**src/rtl/srng_api.sv**
```systemverilog
// srng entropy buffer: host register bus in front of a word FIFO that is filled by the entropy source.
// Optional repetition-count health test on incoming words is enabled by defining SRNG_API_HEALTH_EN.
module srng_api #(
   parameter int          DEPTH_LOG2        = 3,
   parameter logic [31:0] DEF_NUM_DIGESTS   = 32'h00000004,
   parameter logic [31:0] DEF_SAMPLE_CYCLES = 32'h00001000
`ifdef SRNG_API_HEALTH_EN
   ,
   parameter int          REP_LIMIT         = 4
`endif
) (
   input  logic        clk,
   input  logic        reset_n,
   input  logic        cs,
   input  logic        we,
   input  logic [7:0]  address,
   input  logic [31:0] write_data,
   output logic [31:0] read_data,
   input  logic        ent_valid,
   input  logic [31:0] ent_data,
   output logic        ent_ready,
   output logic [31:0] num_digests,
   output logic [31:0] num_sample_cycles
);

   localparam int DEPTH = 1 << DEPTH_LOG2;

   localparam logic [7:0] ADDR_NAME0   = 8'h00;
   localparam logic [7:0] ADDR_NAME1   = 8'h01;
   localparam logic [7:0] ADDR_VERSION = 8'h02;
   localparam logic [7:0] ADDR_CTRL    = 8'h08;
   localparam logic [7:0] ADDR_STATUS  = 8'h09;
   localparam logic [7:0] ADDR_DIGESTS = 8'h0a;
   localparam logic [7:0] ADDR_SAMPLES = 8'h0b;
   localparam logic [7:0] ADDR_DATA    = 8'h10;

   localparam logic [31:0] NAME0   = 32'h73726e67;
   localparam logic [31:0] NAME1   = 32'h20617069;
   localparam logic [31:0] VERSION = 32'h00000001;

   localparam logic [DEPTH_LOG2:0] FULL_COUNT = {1'b1, {DEPTH_LOG2{1'b0}}};

   logic [31:0]           mem [DEPTH];
   logic [DEPTH_LOG2-1:0] wr_ptr;
   logic [DEPTH_LOG2-1:0] rd_ptr;
   logic [DEPTH_LOG2:0]   count;
   logic                  enable;
   logic                  error;

   logic bus_rd;
   logic bus_wr;
   logic ctrl_wr;
   logic flush;
   logic clear_err;
   logic data_rd;
   logic empty;
   logic full;
   logic pop;
   logic underflow;
   logic accept;
   logic push;
   logic trip;

   assign bus_rd    = cs && !we;
   assign bus_wr    = cs && we;
   assign ctrl_wr   = bus_wr && (address == ADDR_CTRL);
   assign flush     = ctrl_wr && write_data[2];
   assign clear_err = ctrl_wr && write_data[1];
   assign data_rd   = bus_rd && (address == ADDR_DATA);

   assign empty     = (count == '0);
   assign full      = (count == FULL_COUNT);
   assign pop       = data_rd && !empty;
   assign underflow = data_rd && empty;

   // A flush write blocks the source so no word lands in a FIFO being cleared.
   assign ent_ready = enable && !full && !flush;
   assign accept    = ent_valid && ent_ready;
   assign push      = accept && !trip;

`ifdef SRNG_API_HEALTH_EN
   localparam int REP_W = $clog2(REP_LIMIT + 1);

   logic [REP_W-1:0] rep_cnt;
   logic [REP_W-1:0] rep_next;
   logic [31:0]      last_word;

   // NOTE: every signal assigned in always_comb gets a default first so no latch is inferred.
   always_comb begin
      rep_next = REP_W'(1);
      if ((rep_cnt != '0) && (ent_data == last_word)) begin
         // Saturate so a long stuck run keeps tripping instead of wrapping.
         rep_next = (rep_cnt == REP_W'(REP_LIMIT)) ? rep_cnt : rep_cnt + 1'b1;
      end
   end

   assign trip = accept && (rep_next >= REP_W'(REP_LIMIT));

   always_ff @(posedge clk or negedge reset_n) begin
      if (!reset_n) begin
         rep_cnt   <= '0;
         last_word <= '0;
      end else if (flush) begin
         rep_cnt   <= '0;
      end else if (accept) begin
         rep_cnt   <= rep_next;
         last_word <= ent_data;
      end
   end
`else
   assign trip = 1'b0;
`endif

   // NOTE: sequential state uses non-blocking assignments so every flop samples pre-edge values.
   always_ff @(posedge clk or negedge reset_n) begin
      if (!reset_n) begin
         wr_ptr <= '0;
         rd_ptr <= '0;
         count  <= '0;
      end else if (flush) begin
         wr_ptr <= '0;
         rd_ptr <= '0;
         count  <= '0;
      end else begin
         if (push) wr_ptr <= wr_ptr + 1'b1;
         if (pop)  rd_ptr <= rd_ptr + 1'b1;
         case ({push, pop})
            2'b10:   count <= count + 1'b1;
            2'b01:   count <= count - 1'b1;
            default: count <= count;
         endcase
      end
   end

   // NOTE: storage has no reset; stale words are unreachable once the pointers and count clear.
   always_ff @(posedge clk) begin
      if (push) mem[wr_ptr] <= ent_data;
   end

   always_ff @(posedge clk or negedge reset_n) begin
      if (!reset_n) begin
         enable            <= 1'b1;
         error             <= 1'b0;
         num_digests       <= DEF_NUM_DIGESTS;
         num_sample_cycles <= DEF_SAMPLE_CYCLES;
      end else begin
         if (ctrl_wr) enable <= write_data[0];
         // Setting wins over a same-cycle clear so no fault is lost.
         if (underflow || trip) begin
            error <= 1'b1;
         end else if (clear_err) begin
            error <= 1'b0;
         end
         if (bus_wr && (address == ADDR_DIGESTS)) num_digests       <= write_data;
         if (bus_wr && (address == ADDR_SAMPLES)) num_sample_cycles <= write_data;
      end
   end

   always_comb begin
      read_data = '0;
      if (cs) begin
         case (address)
            ADDR_NAME0:   read_data = NAME0;
            ADDR_NAME1:   read_data = NAME1;
            ADDR_VERSION: read_data = VERSION;
            ADDR_CTRL:    read_data = {31'h0, enable};
            ADDR_STATUS:  read_data = {16'h0, 8'(count), 6'h0, error, !empty};
            ADDR_DIGESTS: read_data = num_digests;
            ADDR_SAMPLES: read_data = num_sample_cycles;
            ADDR_DATA:    read_data = empty ? 32'h0 : mem[rd_ptr];
            default:      read_data = '0;
         endcase
      end
   end

endmodule

```
**config.mk**
```make
export PLATFORM = asap7
export DESIGN_NAME = srng_api
export DESIGN_NICKNAME = d
export VERILOG_FILES = /design/src/rtl/srng_api.sv
export SDC_FILE = /design/constraint.sdc
export NUM_CORES = 1
export LEC_CHECK = 0
export BUFFER_PORTS_ARGS = -buffer_cell BUFx4_ASAP7_75t_R
export CAP_MARGIN = 20
export CORE_MARGIN = 1.5
export CORE_UTILIZATION = 45
export CORNER = TC
export DETAILED_ROUTE_END_ITERATION = 12
export PLACE_DENSITY = 0.65
export SETUP_SLACK_MARGIN = 10.0
export SYNTH_ARGS = -nofsm -noshare
export SYNTH_HDL_FRONTEND = slang
export SYNTH_SLANG_ARGS = --single-unit
```
**constraint.sdc**
```tcl
# times in ps, capacitances in fF
create_clock -name clk -period 900 [get_ports clk]
set_input_delay 45 -clock clk [delete_from_list [all_inputs] [get_ports clk]]
set_output_delay 45 -clock clk [all_outputs]
set_load 1 [all_outputs]
```
### Word level (Yosys, flattened, before mapping)

Memories as Yosys holds them, arrays and structs flattened.
Index checks and enable logic that the tools add are counted.

| storage, ports and cells | value |
|---|---|
| output and inout bits | 97 |
| logic and storage cells | 58 |
| memories | 1 |
| bits in writable memories | 256 |
| bits in latches | 0 |
| flip-flop bits (word level) | 76 |
| bits in read-only memories | 0 |

Memory list:

| name | depth | width | rd ports | clocked after Yosys merged registers in | wr ports | RTL line | text |
|---|---|---|---|---|---|---|---|
| mem | 8 | 32 | 1 | 0 | 1 | 43 | `logic [31:0] mem [DEPTH];` |

| cells by class | value |
|---|---|
| mux-type cells | 13 |
| add/sub/neg operators | 4 |
| multiply operators | 0 |
| reductions and logical operators | 23 |
| order comparisons | 0 |
| equal/unequal tests | 10 |
| shifts and indexed selects | 0 |
| divide/modulo/power cells | 0 |
| bitwise logic cells | 0 |

Operators with widths:

| operator | number |
|---|---|
| case mux 32 bit (8 select lines) | 1 |
| 2-to-1 mux 32 bit | 2 |
| equality test 8 x 4 -> 1 bit, second input constant | 4 |
| logical AND 1 bit | 13 |
| 2-to-1 mux 3 bit | 4 |
| equality test 8 x 1 -> 1 bit, second input constant | 1 |
| equality test 8 x 2 -> 1 bit, second input constant | 1 |
| equality test 8 x 5 -> 1 bit, second input constant | 1 |
| logical NOT 8 bit | 1 |
| case mux 4 bit (2 select lines) | 1 |
| adder 3 x 1 -> 3 bit, second input constant | 2 |
| nonzero test 2 bit | 3 |
| adder 4 x 1 -> 4 bit, second input constant | 1 |
| equality test 4 bit, second input constant | 1 |
| logical NOT 1 bit | 4 |
| logical NOT 4 bit | 1 |
| 2-to-1 mux 1 bit | 4 |
| 2-to-1 mux 4 bit | 1 |
| subtractor 4 x 1 -> 4 bit, second input constant | 1 |
| nonzero test 3 bit | 1 |
| equality test 2 x 1 -> 1 bit, second input constant | 1 |
| equality test 2 bit, second input constant | 1 |

### Logic depth before layout (Yosys ltp)

Gate-level depths: netlist of the first run.

| logic depth | value |
|---|---|
| word-level depth | 9 |
| mapped depth | 11 |

### Least setup slack after synthesis of the first run

No wires, ideal clock.

| timing | value |
|---|---|
| path type | register to register |
| from | register count[0] |
| to | register count[2] |
| path buffers | 2 |
| stages on the path, launching flop included | 11 |
| data arrival time | 353.1 ps |
| path slack | 528.2 ps |
| setup time | 18.8 ps |
| required time | 881.2 ps |
| cells stage by stage | DFFASRHQNx1 > BUFx3 > AND4x1 > OR5x1 > OR3x1 > BUFx3 > FAx1 > INVx1 > OA21x2 > XOR2x2 > AND2x2 |

| on the way | value |
|---|---|
| cells in the longest elaborated chain, start to end | 8 |

Ends and longest elaborated chain:

| element | RTL line | text |
|---|---|---|
| start, declared | 46 | `logic [DEPTH_LOG2:0] count;` |
| start signal, assigned | 128 | `2'b10: count <= count + 1'b1;` |
| start signal, assigned | 129 | `2'b01: count <= count - 1'b1;` |
| start signal, assigned | 130 | `default: count <= count;` |
| equality test 4 bit | 72 | `assign full = (count == FULL_COUNT);` |
| logical NOT 1 bit | 77 | `assign ent_ready = enable && !full && !flush;` |
| logical AND 1 bit (2 in series) | 77 |  |
| logical AND 1 bit | 78 | `assign accept = ent_valid && ent_ready;` |
| equality test 2 x 1 -> 1 bit or equality test 2 bit (tied branches) | 127 | `case ({push, pop})` |
| case mux 4 bit (2 select lines) | 127 |  |
| 2-to-1 mux 4 bit | 120 | `end else if (flush) begin` |

Parallel ways exist; a longest one is shown, timed or not.
A chain may end at the register's enable or synchronous reset.

### Final worst setup path of the first run

| timing | value |
|---|---|
| from | register rd_ptr[1] |
| to | output port read_data[2] |

| on the way | value |
|---|---|
| cells in the longest elaborated chain, start to end | 4 |

Ends and longest elaborated chain:

| element | RTL line | text |
|---|---|---|
| start, declared | 45 | `logic [DEPTH_LOG2-1:0] rd_ptr;` |
| start signal, assigned | 126 | `if (pop) rd_ptr <= rd_ptr + 1'b1;` |
| memory (8 x 32 bit) | n/a |  |
| 2-to-1 mux 32 bit | 170 | `ADDR_DATA: read_data = empty ? 32'h0 : mem[rd_ptr];` |
| case mux 32 bit (8 select lines) | 162 | `case (address)` |
| 2-to-1 mux 32 bit | 161 | `if (cs) begin` |
| end, declared | 18 | `output logic [31:0] read_data,` |

No other way between the ends.

==> flow_summary.ini, run 1 <==
[pwr]
p_clk_share_pct = 33.7
ir_drop_mv = 1.408
p_int_uw = 739.4
power.density_nw_per_um2 = 3711
switching_share_pct = 24.98
combPwrFrac_pct = 14.3
leakage_nw = 261.8
p_seq_share_pct = 52.0
p_sw_uw = 246.3

[route]
drt_iter0_markers = 402
dr.pass1.iters = 4
wl_per_cell_um = 2.354
viasPerCell = 7.291
drt_wl_total_mm = 5.334
drc = 0
drtAntennaViolNets = 0
vias = 16520

[global_routing]
grt_first_pass_wirelength_mm = 8.166
grt_max_degree = 162
gr-total-overflow = 0
grt_util_all_layers_pct = 9.316
grt_pass1_vias = 14400

[flow_run]
cap_violations = 0

[timing]
setup_ws_ps = 246.5
setup_tns_ps = 0
min_period_over_period_pct = 72.62
grt_setup_unrepaired = no
setup_viol_count_final = 0
max_slew_margin_pct = -34.25
slew_viol_final = 113
hold_violations = 0
finalCriticalPeriod_ps = 653.5
worst_pin_slew_ps = 429.6
skew_ps = 10.24
max_freq_mhz = 1530

[cells_and_area]
area_growth_pct = 12.11
nets = 2164
nFillCells = 2642
drive_gt1_share_pct = 29.31
post-route-util_pct = 51.17
diodes = 0

[clock_tree]
cts_buffers = 19
clk_pin_slew_ps = 17
clock-root-buffer = BUFx8
cts_setup_buffers = 0
cts_hold_buf = 101
cts.sinks = 332
tritoncts = done
cts_buffer_depth = 3
insertion_delay_ps = 90
cts_resized = 0
cts_htree_levels = 1

[synth]
synth_comb_area_leader = compound AO/OA/AOI/OAI gates
synthCells = 1839
syn_area_per_cell_um2 = 0.1289
synthTopCellsByArea = DFFHQNx1 (31%), NOR2x1 (13%), DFFASRHQNx1 (12%)
synth_top_area_share_pct = 31.50
yosysTopAreaCell = DFFHQNx1
synthesis.area_um2 = 237.0
ys_ff_latch = 332
synthAdderAreaFrac_pct = 0.08613
yosysSeqAreaShare_pct = 43.65
ys.warnings.count = 1
synth-simple-area-share_pct = 21.97
yosysUniqueCellTypes = 35
synth_xor_area_share_pct = 0.2030
synth_compound_area_share_pct = 24.19

[placed_design]
portBuffers = 173
dp.final_hpwl_mm = 3.548
gp_congestion = 0.5603
place_ws_ps = 366.7

[floorplanning]
start_util_pct = 45.64
die_w_um = 25.95
row_count = 84
die_area_um2 = 673.4
core_area_um2 = 519.3
io_pins = 174
fp.dieH_um = 25.95

[worst_setup_path]
cp_data_required_time_ps = 855
critPathBufInv = 2
cp_cell_sequence = BUFx6f, OA211x2, OR3x1, AO32x1, OA21x2, BUFx4
critPathTopFamily = compound AO/OA/AOI/OAI gates
worstPathMaxFanout = 147
cp-end-kind = output port
cp-start-kind = flop
timing_worst_setup_path_type = flop to output port
slowest_stage = OA211x2
critPathMaxStageDelay_ps = 128
arrival_ps = 609

[status]
violations = max-slew violations
outcome = complete, but fails checks

[hold_path]
hp-class = input port to flop
[area by class of cell]
cell class	instances	area, um2	share of cell area [%]
well taps	168	4.899	1.844
inverters	206	9.010	3.391
multi-input cells	1159	110.1	41.44
clock inverters	5	0.7290	0.2744
tie cells	76	3.324	1.251
repair buffers	292	26.74	10.06
clock buffers	28	7.436	2.799
flip-flops and latches	332	103.5	38.94
[metal layers]
layer  global-route usage, %  vias to the layer above  wire (um)  share of wire (%)
M7                         0                        -          0                  0
M3                     17.01                      879       2324                 44
M2                     24.60                     9075       2362                 44
M6                         0                        0          0                  0
M1                         -                     6468          -                  -
M5                     1.467                        2        104                1.9
M4                     2.526                       97        542                 10
[cells by family (layout without fill, tap and decap cells)]
group           Yosys count  count (layout)
xor+xnor                  3               3
compound gates          567             567
flops                   332             332
fa+ha+maj                 1               1
simple gates            588             588
other cells               1              76
buf+inv                 347             531
[layout by cell type, fill, tap and decap left out, types with 4 or more instances in the layout]
cell type	synthesis	routed
DFFASRHQNx1	76	76
OR4x1	4	4
OAI22x1	12	12
AO32x1	27	27
BUFx4	0	173
INVx1	206	206
NOR2x1	340	340
AND2x2	11	11
OAI21x1	16	16
AO21x2	84	84
TIEHIx1	1	76
BUFx3	22	14
OA21x2	42	42
NAND2x1	128	128
OR2x2	17	17
AND3x1	9	9
OR3x1	65	65
OA211x2	128	128
DFFHQNx1	256	256
BUFx2	79	105
AO21x1	254	254
BUFx16f	0	16
[sequential cells by signal, summed over array words and instances (netlist names)]
signal	count
rd_ptr	3
count	4
enable	1
num_sample_cycles	32
wr_ptr	3
mem	256
num_digests	32
error	1
[synthesized netlist by cell type (all sizes together)]
cell,number
NOR2,342
AO21,338
DFFHQN,256
INV,206
BUF,141
NAND2,129
OA211,128
DFFASRHQN,76
OR3,65
OA21,42
AO32,27
OR2,17
OAI21,16
OAI22,12
AND2,11
AND3,9
OR4,4
AND4,3
AND5,3
NAND3,3
AOI21,2
OR5,2
XNOR2,2
FA,1
OA222,1
OA33,1
TIEHI,1
XOR2,1
[path summary, 6_finish.rpt]
| kind | startpoint | end | slack [ps] | cells past startpoint |
|---|---|---|---|---|
| setup / recovery | rd_ptr[1] | read_data[2] | 246 | 6 |
| hold / removal | write_data[0] | enable | 7 | 3 |
| setup reg to reg | count[2] | mem[2][22] | 390 | 6 |
| hold reg to reg | mem[6][1] | mem[6][1] | 71 | 2 |
| max in group asynchronous | reset_n | num_sample_cycles[12] | 765 | 4 |
| min in group asynchronous | reset_n | num_sample_cycles[26] | 15 | 4 |
[worst reg2reg max path: cells and delay by family, from the launching register on]
kind,cells,stage delay [ps]
flip-flops,1,86
AND/OR/NAND/NOR,3,246
AO/OA/AOI/OAI,2,82
buffers and inverters,1,84
[power groups by stage]
stage               logic (mW)  registers (mW)  clock network [mW]
global placement         0.132           0.527                   0
detailed placement       0.132           0.527                   0
finish                   0.141           0.513               0.332
global route             0.149           0.514               0.348
CTS                      0.141           0.514               0.336
floorplan                0.105           0.522                   0
[through the flow]
| stage | hold slack, ps | power (mW) | std cells | instance area (um2) |
|---|---|---|---|---|
| floorplan | 18.33 | 0.6273 | 1914 | 240.3 |
| global placement | 70.30 | 0.6587 | 2130 | 250.0 |
| detailed placement | 70.40 | 0.6598 | 2130 | 250.0 |
| CTS | 0.2457 | 0.9904 | 2264 | 265.5 |
| global route | 0.5056 | 1.012 | 2266 | 265.7 |
| finish | 6.544 | 0.9860 | 2266 | 265.7 |
Note: power is estimated with default switching activity, not from simulation.
==> run 2: changes to the inputs <==
--- a/config.mk
+++ b/config.mk
@@ -5,13 +5,14 @@
 export SDC_FILE = /design/constraint.sdc
 export NUM_CORES = 1
 export LEC_CHECK = 0
+export ABC_AREA = 1
 export BUFFER_PORTS_ARGS = -buffer_cell BUFx4_ASAP7_75t_R
 export CAP_MARGIN = 20
 export CORE_MARGIN = 1.5
 export CORE_UTILIZATION = 45
 export CORNER = TC
 export DETAILED_ROUTE_END_ITERATION = 12
-export PLACE_DENSITY = 0.65
+export PLACE_DENSITY = 0.68
 export SETUP_SLACK_MARGIN = 10.0
 export SYNTH_ARGS = -nofsm -noshare
 export SYNTH_HDL_FRONTEND = slang
==> constraint.sdc (replaced) <==
# times in ps, capacitances in fF
create_clock -name clk -period 540 [get_ports clk]
set_input_delay 27 -clock clk [delete_from_list [all_inputs] [get_ports clk]]
set_output_delay 27 -clock clk [all_outputs]
set_load 1 [all_outputs]
==> run 2 against run 1 <==
The run now ends clean. Register-to-register slack worse by 270 ps. Clock-buffer cell count unchanged. Wire length is 4.6% higher. Hold slack got worse by 3.6 ps. Critical path type unchanged.
==> flow_summary.ini, run 2 <==
[status]
outcome = completed

[cells_and_area]
diodes = 0
final_area_um2 = 271.4
nFillCells = 2539
drive_gt1_share_pct = 30.88
layoutNonFillerInstCount = 2268
post-route-util_pct = 53.39
nets = 2170
top_register = mem
final_cell_mix = AO21x1 (296), DFFHQNx1 (256), NOR2x1 (241)
largest_reg_flops = 256
top_regs = mem (256), num_digests (32), num_sample_cycles (32)
final_common_cell = AO21x1
area_growth_pct = 16.99

[placed_design]
portBuffers = 173
gp_congestion = 0.5700
placed_area_um2 = 250.5
place_ws_ps = 137.4
placed_cells = 2050
dp.final_hpwl_mm = 3.626

[worst_setup_path]
arrival_ps = 467
r2r_end = mem[2][3]
reg2reg_depth = 10
r2r-start = count[1]
cp_data_required_time_ps = 513
r2r_slack_ps = 123
cp-start-kind = flop
timing_worst_setup_path_type = flop to output port
worstPathMaxFanout = 39
cp-end-kind = output port

[route]
drtAntennaViolNets = 0
viasPerCell = 7.445
wl_m2_mm = 2.124
topRoutingLayerUsed = M5
vias = 16890
drt_wl_total_mm = 5.578
drc = 0
dr_wl_m4_um = 412
wl_m3_mm = 2.892
wl_per_cell_um = 2.459
dr.pass1.iters = 4
drt_iter0_markers = 319

[timing]
hold_violations = 0
worst_pin_slew_ps = 221.9
min_period_over_period_pct = 91.42
setup_tns_ps = 0
hold_ws_ps = 2.935
skew_ps = 8.019
max_slew_margin_pct = 30.65
max_freq_mhz = 2026
grt_setup_unrepaired = no
setup_ws_ps = 46.32
setup_viol_count_final = 0
slew_viol_final = 0
finalCriticalPeriod_ps = 493.7

[clock_tree]
clock-root-buffer = BUFx8
insertion_delay_ps = 88
cts_setup_buffers = 0
cts_buffer_depth = 3
cts_buffers = 19
cts.sinks = 332
clk_pin_slew_ps = 18
tritoncts = done
cts_htree_levels = 1

[synth]
synthesis.area_um2 = 232.0
synth_top_cells_by_count = AO21x1 (296), DFFHQNx1 (256), NOR2x1 (241), NAND2x1 (163), OA21x2 (131)
synthTopCellsByArea = DFFHQNx1 (32%), DFFASRHQNx1 (12%), AO21x1 (11%)
synth_async_sr_flop_share_pct = 22.89
yosysMostFrequentCell = AO21x1
yosysUniqueCellTypes = 34
syn_area_per_cell_um2 = 0.1343
ys.flop_type = DFFHQNx1
synth_top_area_share_pct = 32.18
ys_ff_latch = 332
ys.warnings.count = 1
synthCells = 1727
yosysSeqAreaShare_pct = 44.60
yosysTopAreaCell = DFFHQNx1

[hold_path]
min_to = num_sample_cycles[21]
hp-class = input port to flop
min_from = write_data[21]
hold_depth = 4

[global_routing]
gr-total-overflow = 0
grt_pass1_vias = 15440
grt_max_degree = 65
grt_first_pass_wirelength_mm = 8.474
grt_util_all_layers_pct = 9.818

[pwr]
leakage_nw = 239.7
ir_drop_mv = 3.399
power.density_nw_per_um2 = 10880
finalPower_mw = 2.952

[floorplanning]
io_pins = 174
die_area_um2 = 660.6
die_w_um = 25.70
fp.dieH_um = 25.70
start_util_pct = 45.64
core_area_um2 = 508.3
row_count = 83

[flow_run]
cap_violations = 0
==> run 2: changes by cell type in the layout (fill, tap and decap cells not counted), moves of 19 or more <==
cell,change
OA21x2,+89
OA211x2,-87
INVx1,-82
NOR2x1,-99
BUFx2,+85
AOI21x1,+51
AO21x1,+42
AO221x1,+19
AOI221x1,+19
NAND2x1,+35
AO21x2,-60
OAI21x1,+21
AO32x1,-26
==> run 2: logic make-up (layout without fill, tap and decap cells) <==
kind of cell | after synthesis | in the layout | synth area share, %
xor+xnor | 3 | 3 | 0.2074
buf+inv | 250 | 550 | 7.115
fa+ha+maj | 1 | 1 | 0.08800
flops | 332 | 332 | 44.60
compound gates | 638 | 638 | 28.50
other cells | 1 | 76 | 0.01886
simple gates | 502 | 502 | 19.47
==> run 2: what timing repair did <==
action,in CTS,in global routing
endpoints found under the hold margin,401,14
gates resized for setup,0,0
hold buffers,178,9
==> run 2: layout make-up <==
class	instances	area, um2	share of cell area (%)
clock buffer	28	6.984	2.574
clock inverter	3	0.2041	0.07522
inverter	127	5.642	2.079
multi-input combinational	1144	111.9	41.25
sequential	332	103.5	38.13
tap	166	4.841	1.784
tie	76	3.324	1.225
timing repair buffer	392	34.96	12.88
==> run 2: worst max-delay path by stage <==
| stage | from | to | slack [ps] | cells after the start |
|---|---|---|---|---|
| detailed placement | count[1] | count[2] | 137 | 10 |
| finish | rd_ptr[1] | read_data[30] | 46 | 7 |
| floorplan | count[1] | count[2] | 168 | 10 |
| global route | rd_ptr[1] | read_data[14] | 31 | 7 |
| global placement | count[1] | count[2] | 146 | 10 |
| CTS | rd_ptr[1] | read_data[14] | 48 | 7 |
==> run 2: critical path, cell delays in order, from the launching register on <==
cell	delay, ps
DFFASRHQNx1	80
BUFx3	70
NOR2x1	87
AO221x1	48
NAND2x1	14
AOI21x1	13
OA21x2	32
BUFx4	26
==> run 2: per-layer routing <==
| layer | global-route usage (%) | vias to the layer above |
|---|---|---|
| M1 | - | 6439 |
| M2 | 22.57 | 9390 |
| M3 | 21.50 | 875 |
| M4 | 1.495 | 181 |
| M5 | 1.812 | 0 |
| M6 | 0 | 0 |
| M7 | 0 | - |
==> run 2: power breakdown <==
part	leakage [nW]	switching, mW	internal, mW
Sequential	73.7	0.211	1.25
Clock	10.9	0.249	0.272
Combinational	155	0.424	0.548
==> run 3: changes to the inputs <==
==> constraint.sdc (replaced) <==
# times in ps, capacitances in fF
create_clock -name clk -period 400 [get_ports clk]
set_input_delay 20 -clock clk [delete_from_list [all_inputs] [get_ports clk]]
set_output_delay 20 -clock clk [all_outputs]
set_load 1 [all_outputs]
==> run 3 against run 2 <==
The run now ends with negative setup slack unresolved. Cell count increased by 2.9%. Sequential share of layout area decreased by 1.6 points. Sequential power increased by 34%. Critical path type unchanged. Global-route usage increased by 0.66 points.
==> flow_summary.ini, run 3 (synthesized netlist as in run 2, its figures left out) <==
[clock_tree]
cts_buffers = 19
clk_pin_slew_ps = 20
cts_htree_levels = 1
tritoncts = done
clock-root-buffer = BUFx8
cts.sinks = 332
insertion_delay_ps = 88
cts_buffer_depth = 3

[route]
drt_wl_total_mm = 5.992
vias = 17500
dr_wl_m4_um = 539
drc = 0
topRoutingLayerUsed = M5
wl_m3_mm = 3.031
dr.pass1.iters = 4
wl_per_cell_um = 2.567
viasPerCell = 7.497
drtAntennaViolNets = 0
drt_iter0_markers = 399
wl_m2_mm = 2.233

[status]
outcome = complete, but fails checks
violations = negative setup slack

[floorplanning]
core_area_um2 = 508.3
row_count = 83
die_w_um = 25.70
start_util_pct = 45.64
io_pins = 174
die_area_um2 = 660.6
fp.dieH_um = 25.70

[worst_setup_path]
cp-end-kind = output port
cp_data_required_time_ps = 380
worstPathMaxFanout = 17
arrival_ps = 385
cp-start-kind = flop
timing_worst_setup_path_type = flop to output port

[hold_path]
hp-class = input port to flop

[placed_design]
dp.final_hpwl_mm = 3.628
gp_congestion = 0.5619
portBuffers = 173

[cells_and_area]
final_common_cell = AO21x1
top_regs = mem (256), num_digests (32), num_sample_cycles (32)
nFillCells = 2490
top_register = mem
largest_reg_flops = 256
area_growth_pct = 22.04
final_cell_mix = AO21x1 (295), DFFHQNx1 (256), NOR2x1 (238)
diodes = 0
post-route-util_pct = 55.69
drive_gt1_share_pct = 33.26
nets = 2234

[pwr]
combPwrFrac_pct = 34.1
power.density_nw_per_um2 = 14390
switching_share_pct = 30.20
ir_drop_mv = 4.111
p_clk_share_pct = 17.7
p_int_mw = 2.842
leakage_nw = 267.8
p_seq_share_pct = 48.2
p_sw_mw = 1.230

[timing]
setup_ws_ps = -5.357
setup_viol_count_final = 8
grt_setup_unrepaired = yes
max_freq_mhz = 2467
min_period_over_period_pct = 101.3
setup_tns_ps = -16.77
slew_viol_final = 0
worst_pin_slew_ps = 277.6
finalCriticalPeriod_ps = 405.4
hold_violations = 0
skew_ps = 8.158
max_slew_margin_pct = 13.26

[global_routing]
grt_first_pass_wirelength_mm = 8.919
grt_max_degree = 66
gr-total-overflow = 0
grt_pass1_vias = 15590
grt_util_all_layers_pct = 10.48

[flow_run]
cap_violations = 0
-- run 3: layer usage --
metal,track usage (%),up-vias
M1,-,6568
M2,24.60,9700
M3,22.44,1042
M4,1.674,188
M5,1.961,0
M6,0,0
M7,0,-
-- run 3: worst max-delay path: stages (launching register included) --
cell and delay [ps]:
DFFASRHQNx1 66, BUFx6f 32, BUFx6f 26, AO21x1 30, AO21x1 21, OA211x2 35, NOR2x1 13, OAI21x1 16
AOI21x1 15, BUFx4 30
-- run 3: worst paths after layout --
| check | startpoint | to | slack [ps] | depth (start not counted) |
|---|---|---|---|---|
| max | rd_ptr[0] | read_data[28] | -5 | 9 |
| min | ent_data[21] | mem[1][21] | 5 | 4 |
| max reg2reg | count[0] | mem[7][20] | 21 | 9 |
| min reg2reg | mem[4][29] | mem[4][29] | 65 | 2 |
| max in group asynchronous | reset_n | enable | 213 | 5 |
| min in group asynchronous | reset_n | num_digests[1] | 12 | 5 |
-- run 3: layout make-up --
cell class,count,area (um2),share of cell area (%)
Multi-Input combinational cell,1144,112.2,39.63
Sequential cell,332,103.5,36.55
Timing Repair Buffer,453,45.55,16.09
Clock buffer,29,7.100,2.508
Inverter,127,5.788,2.045
Tap cell,166,4.841,1.710
Tie cell,76,3.324,1.174
Clock inverter,4,0.5832,0.2060
Timing Repair inverter,3,0.2333,0.08241
-- run 3: what timing repair did --
| item | CTS | global route |
|---|---|---|
| pin swaps | 58 | 41 |
| endpoints found under the hold margin | 384 | 0 |
| hold buffers | 201 | 0 |
| endpoints found under the setup margin | 32 | 32 |
| setup buffers | 16 | 3 |
| gates resized for setup | 87 | 15 |
| cloned | 19 | 2 |
-- run 3: through the flow --
| step | total power, mW | hold WS [ps] | instance area, um2 | setup slack, ps | instances |
|---|---|---|---|---|---|
| floorplan | 3.135 | -6.668 | 235.2 | 28.10 | 1802 |
| global placement | 3.267 | 51.79 | 252.4 | 31.24 | 2060 |
| detailed placement | 3.281 | 51.98 | 252.4 | 29.05 | 2060 |
| CTS | 4.060 | 3.034 | 282.0 | -0.5193 | 2329 |
| global route | 4.182 | 1.611 | 283.1 | -16.50 | 2334 |
| finish | 4.072 | 5.283 | 283.1 | -5.357 | 2334 |
-- run 3: power by group through the flow --
stage / clock network (mW) / logic (mW) / registers [mW]
2_1_floorplan: 0 / 1.16 / 1.97
3_3_place_gp: 0 / 1.27 / 1.99
3_5_place_dp: 0 / 1.28 / 2.00
4_1_cts: 0.722 / 1.37 / 1.96
5_1_grt: 0.749 / 1.45 / 1.98
6_report: 0.722 / 1.39 / 1.96
